<file path="src/rtl/bf_alu_pkg.sv">
// bf_alu_pkg: shared types and helpers for the Brainfuck cell ALU.
// Provides the default cell width, the op encoding and the select decoder.
package bf_alu_pkg;

    localparam int DEFAULT_WIDTH = 8;

    typedef enum logic [1:0] {
        OP_PASS    = 2'd0,
        OP_DEC     = 2'd1,
        OP_INC     = 2'd2,
        OP_ILLEGAL = 2'd3
    } alu_op_e;

    // Any select pattern other than exactly one strobe high is illegal.
    function automatic alu_op_e decode_op(
        input logic nochange,
        input logic decrement,
        input logic increment
    );
        alu_op_e op;
        case ({nochange, decrement, increment})
            3'b100:  op = OP_PASS;
            3'b010:  op = OP_DEC;
            3'b001:  op = OP_INC;
            default: op = OP_ILLEGAL;
        endcase
        return op;
    endfunction

endpackage

</file>
<file path="src/rtl/bf_alu_decode.sv">
// bf_alu_decode: one-hot check of the three ALU select strobes.
// Produces the decoded op and an illegal flag for non-one-hot selects.
module bf_alu_decode
    import bf_alu_pkg::*;
(
    input  logic    i_nochange,
    input  logic    i_decrement,
    input  logic    i_increment,
    output alu_op_e o_op,
    output logic    o_illegal
);

    alu_op_e w_op;

    // Decode the strobes into a single op.
    always_comb begin
        w_op = decode_op(i_nochange, i_decrement, i_increment);
    end

    assign o_op      = w_op;
    assign o_illegal = (w_op == OP_ILLEGAL);

endmodule

</file>
<file path="src/rtl/bf_alu.sv">
// bf_alu: Brainfuck cell ALU (pass / decrement / increment) with flags.
// Define BF_ALU_ERR_STICKY_EN to make err_sticky latch illegal selects.
module bf_alu
    import bf_alu_pkg::*;
#(
    parameter int WIDTH = DEFAULT_WIDTH
) (
    input  logic             clk,
    input  logic             rst,
    input  logic [WIDTH-1:0] a,
    input  logic             nochange,
    input  logic             decrement,
    input  logic             increment,
    output logic [WIDTH-1:0] out,
    output logic             zero,
    output logic             wrap,
    output logic             illegal,
    output logic [WIDTH-1:0] out_q,
    output logic             wrap_q,
    output logic             valid_q,
    output logic             err_sticky
);

    alu_op_e          w_op;
    logic             w_illegal;
    logic [WIDTH-1:0] w_out;
    logic             w_wrap;

    logic [WIDTH-1:0] r_out;
    logic             r_wrap;
    logic             r_valid;

    bf_alu_decode u_decode (
        .i_nochange  (nochange),
        .i_decrement (decrement),
        .i_increment (increment),
        .o_op        (w_op),
        .o_illegal   (w_illegal)
    );

    // Cell arithmetic; illegal selects pass the cell through unchanged.
    always_comb begin
        w_out  = a;
        w_wrap = 1'b0;
        unique case (w_op)
            OP_DEC: begin
                w_out  = a - WIDTH'(1);
                w_wrap = (a == '0);
            end
            OP_INC: begin
                w_out  = a + WIDTH'(1);
                w_wrap = (a == '1);
            end
            default: begin
                w_out  = a;
                w_wrap = 1'b0;
            end
        endcase
    end

    // Registered copy of the result for the control unit.
    always_ff @(posedge clk) begin
        if (rst) begin
            r_out   <= '0;
            r_wrap  <= 1'b0;
            r_valid <= 1'b0;
        end else begin
            r_out   <= w_out;
            r_wrap  <= w_wrap;
            r_valid <= !w_illegal;
        end
    end

`ifdef BF_ALU_ERR_STICKY_EN
    logic r_err;

    // Latch any illegal select until the next reset.
    always_ff @(posedge clk) begin
        if (rst) begin
            r_err <= 1'b0;
        end else if (w_illegal) begin
            r_err <= 1'b1;
        end
    end

    assign err_sticky = r_err;
`else
    assign err_sticky = 1'b0;
`endif

    assign out     = w_out;
    assign zero    = (w_out == '0);
    assign wrap    = w_wrap;
    assign illegal = w_illegal;
    assign out_q   = r_out;
    assign wrap_q  = r_wrap;
    assign valid_q = r_valid;

endmodule

</file>
<file path="config.mk">
export PLATFORM = ihp-sg13g2
export DESIGN_NAME = bf_alu
export DESIGN_NICKNAME = d
export VERILOG_FILES = /design/src/rtl/bf_alu_pkg.sv /design/src/rtl/bf_alu_decode.sv /design/src/rtl/bf_alu.sv
export SDC_FILE = /design/constraint.sdc
export NUM_CORES = 1
export LEC_CHECK = 0
export BUFFER_PORTS_ARGS = -buffer_cell sg13g2_buf_1
export CORE_AREA = 20 20 83 86
export CTS_CLUSTER_DIAMETER = 100
export DETAILED_ROUTE_END_ITERATION = 12
export DIE_AREA = 0 0 103 106
export PLACE_DENSITY_LB_ADDON = 0.12
export REMOVE_ABC_BUFFERS = 1
export SLEW_MARGIN = 20
export SYNTH_ARGS = -nofsm -noshare
export SYNTH_HDL_FRONTEND = slang
export SYNTH_SLANG_ARGS = --single-unit
</file>
<file path="constraint.sdc">
create_clock -name clk -period 0.9 [get_ports clk]
set_clock_uncertainty 0.1 [all_clocks]
set_input_delay 0.045 -clock clk [delete_from_list [all_inputs] [get_ports clk]]
set_output_delay 0.045 -clock clk [all_outputs]
set_load 0.1 [all_outputs]
</file>
==> metrics.md, run 1 <==
| Metric | Value |
|---|---|
| Run status | finished, violations left |
| Failing checks | negative setup slack |
| Avg Inst Size Synth | 15.0 µm² |
| Fin area | 2870 µm² |
| Top-area cell type share of the netlist area | 0.352 |
| Root Buffer | buf_2 |
| Die height | 106 µm |
| Seq cells post-synth | 10 |
| # rows | 16 |
| VDD IR-drop max | 3.09 mV |
| Worst path cell trace | buf_16, or4_1, or3_1, o21ai_1, xnor2_1, nand2_1, nor4_2, buf_8 |
| P_leak | 0.0890 µW |
| Fin. Hold Viols | 0 |
| Ys flop type | dfrbpq_1 |
| Yosys top cell by area | dfrbpq_1 |
| Largest cells by area after synthesis | dfrbpq_1 (35%), a21oi_1 (5.2%), nor2b_1 (5.2%) |
| CTS tree | done |
| Slowest CP cell | or4_1 |
| Core Region | 3770 µm² |
| Register area share after synthesis | 0.352 |
| Die W | 103 µm |
| Largest net degree at the start of global routing | 9 |
| Pwr dens | 489 nW/µm² |
| Cells after Synth | 93 |
| Warnings from Yosys | 1 |
| Die area | 10900 µm² |
| Number of I/O port buffers | 33 |
| ANT nets after route | 0 |
| Share of layout cells above drive strength 1 | 0.392 |
| GRT Overall Usage | 0.0518 |
| Switching part of the total | 0.313 |
| DRC violations left | 0 |
| Wire length per cell | 22.1 µm |
| Max Fanout on Critical Path | 2 |
| CTS H-tree depth | 1 |
| RSZ-0062 raised after global routing | yes |
| Synth unique cells | 30 |
| Crit path launch type | primary input |
| Setup total negative slack | -3.26 ns |
| F_max | 0.787 GHz |
| Worst Path Required | 0.75 ns |
| Fin nets | 209 |
| Vias per cell | 5.26 |
| GPL Wtd Cong | 0.517 |
| Crit-path max cell delay | 0.23 ns |
| Drt pass-1 iters | 4 |
| Worst slew pin tran | 0.216 ns |
| Worst Path Arrival | 1.13 ns |
| Initial antenna violation count | 0 |
| Internal power | 963 µW |
| Period utilization | 1.41 |
| Max Slew Vio Count | 0 |
| HP Class | primary input to flip-flop |
| Cell Area, Placed | 2140 µm² |
| Vias in the first global route | 953 |
| Mapped cell area | 1390 µm² |
| WS Path Type | primary input to output pin |
| Clock Sinks | 10 |
| Initial DRC Count | 90 |
| Clock buffer count from CTS | 3 |
| IO Count | 35 |
| Clock-pin slew on the worst setup and hold paths | 0.06 ns |
| Crit. End Element | output pin |
| Power share of the clock group | 0.110 |
| Post-route setup slack | -0.371 ns |
| Via count | 1020 |
| Finish-stage setup viols | 20 |
| Total grt overflow | 0 |
| First-pass GRT wire length | 6160 µm |
| MaxCap Viol Count | 0 |
| Antenna diodes | 0 |
| Initial Util | 0.369 |
| Sw Pwr | 439 µW |
| Most common cell in the netlist | dfrbpq_1 |
| Max-fanout violation count | 0 |
| Tap cells | 0 |
| CTS Buffer Depth | 2 |
| Commonest cells post-synth | dfrbpq_1 (10), nor2_1 (9), a21oi_1 (8), nor2b_1 (8), nor3_1 (6) |
| Comb power frac | 0.442 |
| Final min period | 1.27 ns |
| Seq pwr share | 0.448 |
| WL final | 4290 µm |
| Synth-to-layout area growth | 106% |
| Worst slew margin | 0.914 |
| Hpwl dp | 2870 µm |
placed cells by master, fill, tap and decap left out, drive strengths merged:
cell / netlist / routed
nor4: 5 / 5
or2: 2 / 2
dfrbpq: 10 / 10
xor2: 3 / 3
a221oi: 1 / 1
buf: 5 / 96
or3: 2 / 2
nor2: 9 / 9
nand2: 4 / 4
o21ai: 4 / 4
or4: 3 / 3
a21oi: 9 / 9
nor3: 7 / 7
nand4: 2 / 2
nand3: 5 / 5
nand2b: 2 / 2
nor2b: 8 / 8
and2: 1 / 1
tielo: 1 / 1
inv: 4 / 4
tiehi: 1 / 10
dlygate4sd3: 0 / 1
xnor2: 5 / 5
cell type report:
type / instances / area, µm²
tie: 11 / 79.8
sequential: 10 / 490
clock buffer: 3 / 27.2
fill: 164 / 905
multi-input combinational: 72 / 860
inverter: 4 / 27.2
timing repair buffer: 94 / 1380
worst paths after layout:
check             slack, ns  startpoint  cells after the start                 to
setup / recovery      -0.37        a[5]                      8               zero
hold / removal         0.05        a[7]                      4  wrap_q$_SDFF_PP0_
state kept, by name, summed over array words and instances (netlist names):
name     flops
out_q        8
valid_q      1
wrap_q       1
power groups by stage:
stage	Clock (µW)	Combinational, µW	Sequential [µW]
after global placement	0	463	636
after floorplan	0	189	725
after detailed placement	0	468	637
after global routing	178	647	628
after CTS	161	561	627
final	154	620	628
through the flow:
| stage | power (µW) | hold WS, ns | util | setup slack (ns) | std cells |
|---|---|---|---|---|---|
| final | 1400 | 0.0542 | 0.760 | -0.371 | 194 |
| after global placement | 1100 | 0.0903 | 0.568 | -0.362 | 176 |
| after global routing | 1450 | 0.0564 | 0.760 | -0.432 | 194 |
| after detailed placement | 1100 | 0.0911 | 0.568 | -0.394 | 176 |
| after floorplan | 914 | -0.00228 | - | -1.42 | 97 |
| after CTS | 1350 | 0.0483 | 0.700 | -0.361 | 194 |
critical path: cells and delay by family:
family | cells | cell delay (ns)
compound gates | 1 | 0.11
xor+xnor | 1 | 0.13
buf+inv | 2 | 0.21
simple gates | 4 | 0.63
layer usage:
layer | wire (µm) | share of wire | track usage
Metal5 | 12 | 0.0028 | 0
Metal4 | 139 | 0.032 | 0
Metal3 | 1630 | 0.38 | 0.0681
Metal2 | 2500 | 0.58 | 0.152
repair_timing:
item,4_1_cts,5_1_grt
cloned,0,0
hold buffers,1,0
resized for setup,40,26
setup endpoints to repair,17,21
setup buffers,27,4
pin swaps,19,14
endpoints found under the hold margin,2,0
logic make-up after synthesis:
logic type,share of synthesized area
AO/OA/AOI/OAI,0.0991
XOR/XNOR,0.0834
buffers and inverters,0.0860
flip-flops,0.352
other,0.0104
AND/OR/NAND/NOR,0.369
(Power assumes the default switching activity.)
==> run 2, diff against run 1 <==
--- a/config.mk
+++ b/config.mk
@@ -5,7 +5,7 @@
 export SDC_FILE = /design/constraint.sdc
 export NUM_CORES = 1
 export LEC_CHECK = 0
-export BUFFER_PORTS_ARGS = -buffer_cell sg13g2_buf_1
+export BUFFER_PORTS_ARGS = -buffer_cell sg13g2_buf_4
 export CORE_AREA = 20 20 83 86
 export CTS_CLUSTER_DIAMETER = 100
 export DETAILED_ROUTE_END_ITERATION = 12
==> constraint.sdc (replaced) <==
create_clock -name clk -period 0.9 [get_ports clk]
set_clock_uncertainty 0.1 [all_clocks]
set_input_delay 0.045 -clock clk [delete_from_list [all_inputs] [get_ports clk]]
set_output_delay 0.045 -clock clk [all_outputs]
set_load 0.05 [all_outputs]
==> metrics.md, run 2 (synthesis gave the netlist of run 1 again) <==
| Metric | Value |
|---|---|
| Wire length per cell | 21.5 µm (-2.9%) |
| Clock buffer count from CTS | 3 (unchanged) |
| First-pass GRT wire length | 5590 µm (-9.3%) |
| Fin area | 2600 µm² (-9.4%) |
| Drt pass-1 iters | 4 (unchanged) |
| Worst slew pin tran | 0.185 ns (-0.0308 ns) |
| Fin. Hold Viols | 0 (unchanged) |
| P_leak | 0.0950 µW (+6.7%) |
| Finish-stage setup viols | 16 (-20%) |
| Slowest CP cell | or4_1 |
| Vias per cell | 5.27 (+0.28%) |
| Final min period | 1.22 ns (-0.0505 ns) |
| Sw Pwr | 303 µW (-31%) |
| Core Region | 3770 µm² (unchanged) |
| GPL Wtd Cong | 0.511 (-1.2%) |
| Setup total negative slack | -2.94 ns (+0.317 ns) |
| F_max | 0.820 GHz (+4.1%) |
| Largest net degree at the start of global routing | 9 (unchanged) |
| Design Power | 1210 µW (-14%) |
| Failing checks | negative setup slack |
| Commonest cells after routing, fill and taps aside | buf_1 (36), buf_4 (19), buf_2 (11) |
| Clock Sinks | 10 (unchanged) |
| Run status | finished, violations left |
| Worst slew margin | 0.926 (+0.0123) |
| Die height | 106 µm (unchanged) |
| Crit. End Element | output pin |
| Comb power frac | 0.357 (-0.085) |
| Die area | 10900 µm² (unchanged) |
| Root Buffer | buf_2 |
| Synth-to-layout area growth | 86.7% |
| Max Slew Vio Count | 0 (unchanged) |
| Hpwl dp | 2810 µm (-2.2%) |
| Die W | 103 µm (unchanged) |
| Share of layout cells above drive strength 1 | 0.383 (-0.00842) |
| VDD IR-drop max | 1.18 mV (-62%) |
| Worst path cell trace | buf_16, or4_1, buf_1, nor4_2, nor3_1, a21oi_1, nand3_1, nor4_2, buf_8 |
| ANT nets after route | 0 (unchanged) |
| Cell Area, Placed | 2060 µm² (-3.7%) |
| RSZ-0062 raised after global routing | yes |
| Initial DRC Count | 64 (-29%) |
| Power share of the clock group | 0.121 (+0.011) |
| Crit-path max cell delay | 0.21 ns (-0.02 ns) |
| Antenna diodes | 0 (unchanged) |
| GRT Overall Usage | 0.0462 (-0.00559) |
| Period utilization | 1.36 (-0.0561) |
| IO Count | 35 (unchanged) |
| Via count | 949 (-7.0%) |
| Worst Path Required | 0.75 ns (about the same) |
| Initial antenna violation count | 0 (unchanged) |
| CTS tree | done |
| Layout Cells excl Fill | 180 (-7.2%) |
| Max Fanout on Critical Path | 4 (+2) |
| Max-fanout violation count | 0 (unchanged) |
| MaxCap Viol Count | 0 (unchanged) |
| Initial Util | 0.369 (unchanged) |
| CTS Buffer Depth | 2 (unchanged) |
| Fin nets | 195 (-6.7%) |
| Seq pwr share | 0.522 (+0.074) |
| HP Class | primary input to flip-flop |
| # rows | 16 (unchanged) |
| Total grt overflow | 0 (unchanged) |
| WL final | 3870 µm (-9.9%) |
| Internal power | 903 µW (-6.2%) |
| Number of I/O port buffers | 33 (unchanged) |
| DRC violations left | 0 (unchanged) |
| CTS H-tree depth | 1 (unchanged) |
| Post-placement cell count | 160 (-9.1%) |
| Crit path top cell by count | nor4_2 |
| Setup WS pre-CTS | -0.334 ns (+0.0596 ns) |
| Crit path launch type | primary input |
| Crit path capture | zero |
| Tap cells | 0 (unchanged) |
| Worst Path Arrival | 1.08 ns (-0.05 ns) |
| Setup crit start | a[3] |
| WS Path Type | primary input to output pin |
| Switching part of the total | 0.251 (-0.0620) |
| Commonest non-fill, non-tap cell in the layout | buf_1 |
| Clock-pin slew on the worst setup and hold paths | 0.05 ns (about the same) |
| Pwr dens | 464 nW/µm² (-5.0%) |
| Vias in the first global route | 909 (-4.6%) |
| Post-route setup slack | -0.320 ns (+0.0505 ns) |
| Max reg flops | 8 (unchanged) |
[run 2: critical path, delay by kind of cell]
family | cells | cell delay [ns]
compound gates | 1 | 0.08
buf+inv | 3 | 0.27
simple gates | 5 | 0.69
[run 2: through the flow]
step                hold slack (ns)   util
floorplan                  -0.00228      -
global placement             0.0816  0.547
detailed placement           0.0824  0.547
CTS                        -0.00158  0.653
global route                 0.0110  0.688
finish                       0.0143  0.688
[run 2: layout make-up]
| type | instances | area [µm²] |
|---|---|---|
| Fill cell | 203 | 1180 |
| Timing Repair Buffer | 80 | 1130 |
| Multi-Input combinational cell | 72 | 844 |
| Sequential cell | 10 | 490 |
| Tie cell | 11 | 79.8 |
| Clock buffer | 3 | 27.2 |
| Inverter | 4 | 23.6 |
[run 2: how the worst min path moves through the flow]
stage	startpoint	end	slack (ns)	depth (start not counted)
after CTS	a[7]	wrap_q$_SDFF_PP0_	-0.002	3
after floorplan	rst	wrap_q$_SDFF_PP0_	-0.002	1
after detailed placement	rst	out_q[0]$_SDFF_PP0_	0.08	2
after global routing	a[7]	wrap_q$_SDFF_PP0_	0.01	3
after global placement	rst	out_q[0]$_SDFF_PP0_	0.08	2
final	a[7]	wrap_q$_SDFF_PP0_	0.01	3
[run 2: power groups by stage]
| stage | clock (µW) | sequential (µW) | combinational [µW] |
|---|---|---|---|
| after floorplan | 0 | 680 | 128 |
| after global placement | 0 | 637 | 331 |
| after detailed placement | 0 | 638 | 333 |
| after CTS | 153 | 629 | 402 |
| after global routing | 170 | 629 | 455 |
| final | 146 | 630 | 431 |
[run 2: routing by layer]
metal | track usage | wire [µm]
Metal2 | 0.134 | 2260
Metal3 | 0.0606 | 1460
Metal4 | 0.00230 | 142
Metal5 | 0 | 0
[run 2: what timing repair did]
item | in CTS | in global routing
pin swaps | 16 | 14
endpoints found under the hold margin | 3 | 0
setup buffers | 15 | 7
setup endpoints to repair | 13 | 18
hold buffers | 1 | 0
gates resized for setup | 31 | 16
==> run 3, diff against run 2 <==
--- a/config.mk
+++ b/config.mk
@@ -12,6 +12,7 @@
 export DIE_AREA = 0 0 103 106
 export PLACE_DENSITY_LB_ADDON = 0.12
 export REMOVE_ABC_BUFFERS = 1
+export SETUP_SLACK_MARGIN = 0.2
 export SLEW_MARGIN = 20
 export SYNTH_ARGS = -nofsm -noshare
 export SYNTH_HDL_FRONTEND = slang
==> constraint.sdc (replaced) <==
create_clock -name clk -period 0.9 [get_ports clk]
set_clock_uncertainty 0.1 [all_clocks]
set_input_delay 0.045 -clock clk [delete_from_list [all_inputs] [get_ports clk]]
set_output_delay 0.045 -clock clk [all_outputs]
set_load 0.005 [all_outputs]
==> metrics.md, run 3 (synthesis gave the netlist of run 1 again) <==
| Metric | Value |
|---|---|
| Via count | 1094 (+15%) |
| Post-route setup slack | -0.350 ns (-0.0297 ns) |
| Final min period | 1.25 ns (+0.0297 ns) |
| IO Count | 35 (unchanged) |
| Worst slew margin | 0.921 (-0.00549) |
| Design Power | 1200 µW (-0.88%) |
| Setup crit start | a[2] |
| Fin area | 2980 µm² (+15%) |
| Crit. End Element | output pin |
| RSZ-0062 raised after global routing | yes |
| # rows | 16 (unchanged) |
| Top Layer Used | Metal4 |
| Metal3 wire length | 1620 µm (+11%) |
| Tap cells | 0 (unchanged) |
| Die height | 106 µm (unchanged) |
| F_max | 0.800 GHz (-2.4%) |
| Crit path launch type | primary input |
| Worst Path Arrival | 1.10 ns (+0.02 ns) |
| DRC violations left | 0 (unchanged) |
| Pwr dens | 402 nW/µm² (-13%) |
| Worst slew pin tran | 0.199 ns (+0.0138 ns) |
| Drt pass-1 iters | 4 (unchanged) |
| Wire length on Metal2 | 2600 µm (+15%) |
| Clock-pin slew on the worst setup and hold paths | 0.05 ns (about the same) |
| Fin nets | 221 (+13%) |
| Number of I/O port buffers | 33 (unchanged) |
| Max-fanout violation count | 0 (unchanged) |
| Vias in the first global route | 994 (+9.4%) |
| Wire length on Metal4 | 446 µm (+210%) |
| Initial antenna violation count | 0 (unchanged) |
| Initial DRC Count | 109 (+70%) |
| First-pass GRT wire length | 6440 µm (+15%) |
| HP Class | primary input to flip-flop |
| Total grt overflow | 0 (unchanged) |
| Initial Util | 0.369 (unchanged) |
| Wire length per cell | 22.7 µm (+5.5%) |
| Period utilization | 1.39 (+0.0330) |
| Vias per cell | 5.31 (+0.73%) |
| Commonest non-fill, non-tap cell in the layout | buf_1 |
| Clock Sinks | 10 (unchanged) |
| Die area | 10900 µm² (unchanged) |
| Share of layout cells above drive strength 1 | 0.417 (+0.0341) |
| WS Path Type | primary input to output pin |
| Finish-stage setup viols | 17 (+1) |
| Commonest cells after routing, fill and taps aside | buf_1 (50), buf_4 (20), buf_2 (17) |
| CTS tree | done |
| Max reg flops | 8 (unchanged) |
| Antenna diodes | 0 (unchanged) |
| Die W | 103 µm (unchanged) |
| Largest net degree at the start of global routing | 9 (unchanged) |
| Synth-to-layout area growth | 114% |
| GPL Wtd Cong | 0.511 (about the same) |
| VDD IR-drop max | 1.37 mV (+16%) |
| GRT Overall Usage | 0.0550 (+0.00877) |
| Hpwl dp | 2880 µm (+2.8%) |
| Worst Path Required | 0.75 ns (about the same) |
| CTS Buffer Depth | 2 (unchanged) |
| Max Slew Vio Count | 0 (unchanged) |
| ANT nets after route | 0 (unchanged) |
| Hold Crit Start | a[7] |
| Failing checks | negative setup slack |
| Run status | finished, violations left |
| MaxCap Viol Count | 0 (unchanged) |
| Cell Area, Placed | 2170 µm² (+5.0%) |
| CTS H-tree depth | 1 (unchanged) |
| Root Buffer | buf_2 |
| Core Region | 3770 µm² (unchanged) |
| Clock buffer count from CTS | 3 (unchanged) |
| Max Fanout on Critical Path | 4 (unchanged) |
| WL final | 4670 µm (+21%) |
| Fin. Hold Viols | 0 (unchanged) |
| P_leak | 0.0861 µW (-9.4%) |
==> run 3: cell count changes in the layout (fill, tap and decap cells not counted), moves of 2 or more <==
cell     change
buf_16       +3
buf_2        +6
buf_8        +2
nor3_2       +2
nor3_1       -2
a21oi_2      +2
buf_1       +14
a21oi_1      -2
==> run 3: what timing repair did <==
| action | CTS | global route |
|---|---|---|
| hold buffers | 1 | 0 |
| hold endpoints to repair | 2 | 0 |
| gates resized for setup | 42 | 25 |
| setup buffers | 21 | 8 |
| pin swaps | 10 | 16 |
| setup endpoints to repair | 21 | 21 |
==> run 3: per-layer routing <==
layer | up-vias | global-route usage
Metal5 | - | 0
Metal4 | 0 | 0.00230
Metal3 | 67 | 0.0701
Metal2 | 479 | 0.162
Metal1 | 548 | -
==> run 3: final timing paths <==
| path | end | slack [ns] | depth (start not counted) |
|---|---|---|---|
| max | zero | -0.35 | 11 |
| min | wrap_q$_SDFF_PP0_ | 0.07 | 4 |
==> run 3: area by class of cell <==
type                            instances  area (µm²)
Inverter                                4        23.6
Clock buffer                            3        27.2
Timing Repair Buffer                  106        1490
Sequential cell                        10         490
Tie cell                               11        79.8
Multi-Input combinational cell         72         867
Fill cell                             151         798
==> run 3: report_power, final <==
part           switching, µW  internal (µW)
combinational            147            270
clock                   83.5           66.1
sequential              4.45            625
total                    235            961
==> run 3: metrics by stage <==
stage	setup slack (ns)	cells	setup TNS, ns	utilization	hold WS [ns]
after global routing	-0.435	206	-5.24	0.788	0.0708
after CTS	-0.280	198	-2.67	0.729	0.0427
after global placement	-0.276	173	-3.04	0.575	0.0822
after detailed placement	-0.296	173	-3.31	0.575	0.0870
final	-0.350	206	-3.90	0.788	0.0731
after floorplan	-0.115	97	-0.349	-	-0.00228
==> run 3: critical path: stages <==
cell	delay, ns
buf_16	0.05
nand3_1	0.10
buf_4	0.11
nor3_2	0.14
nand2_1	0.11
buf_1	0.08
buf_1	0.06
o21ai_1	0.04
nand2_1	0.09
nor4_2	0.13
buf_4	0.12
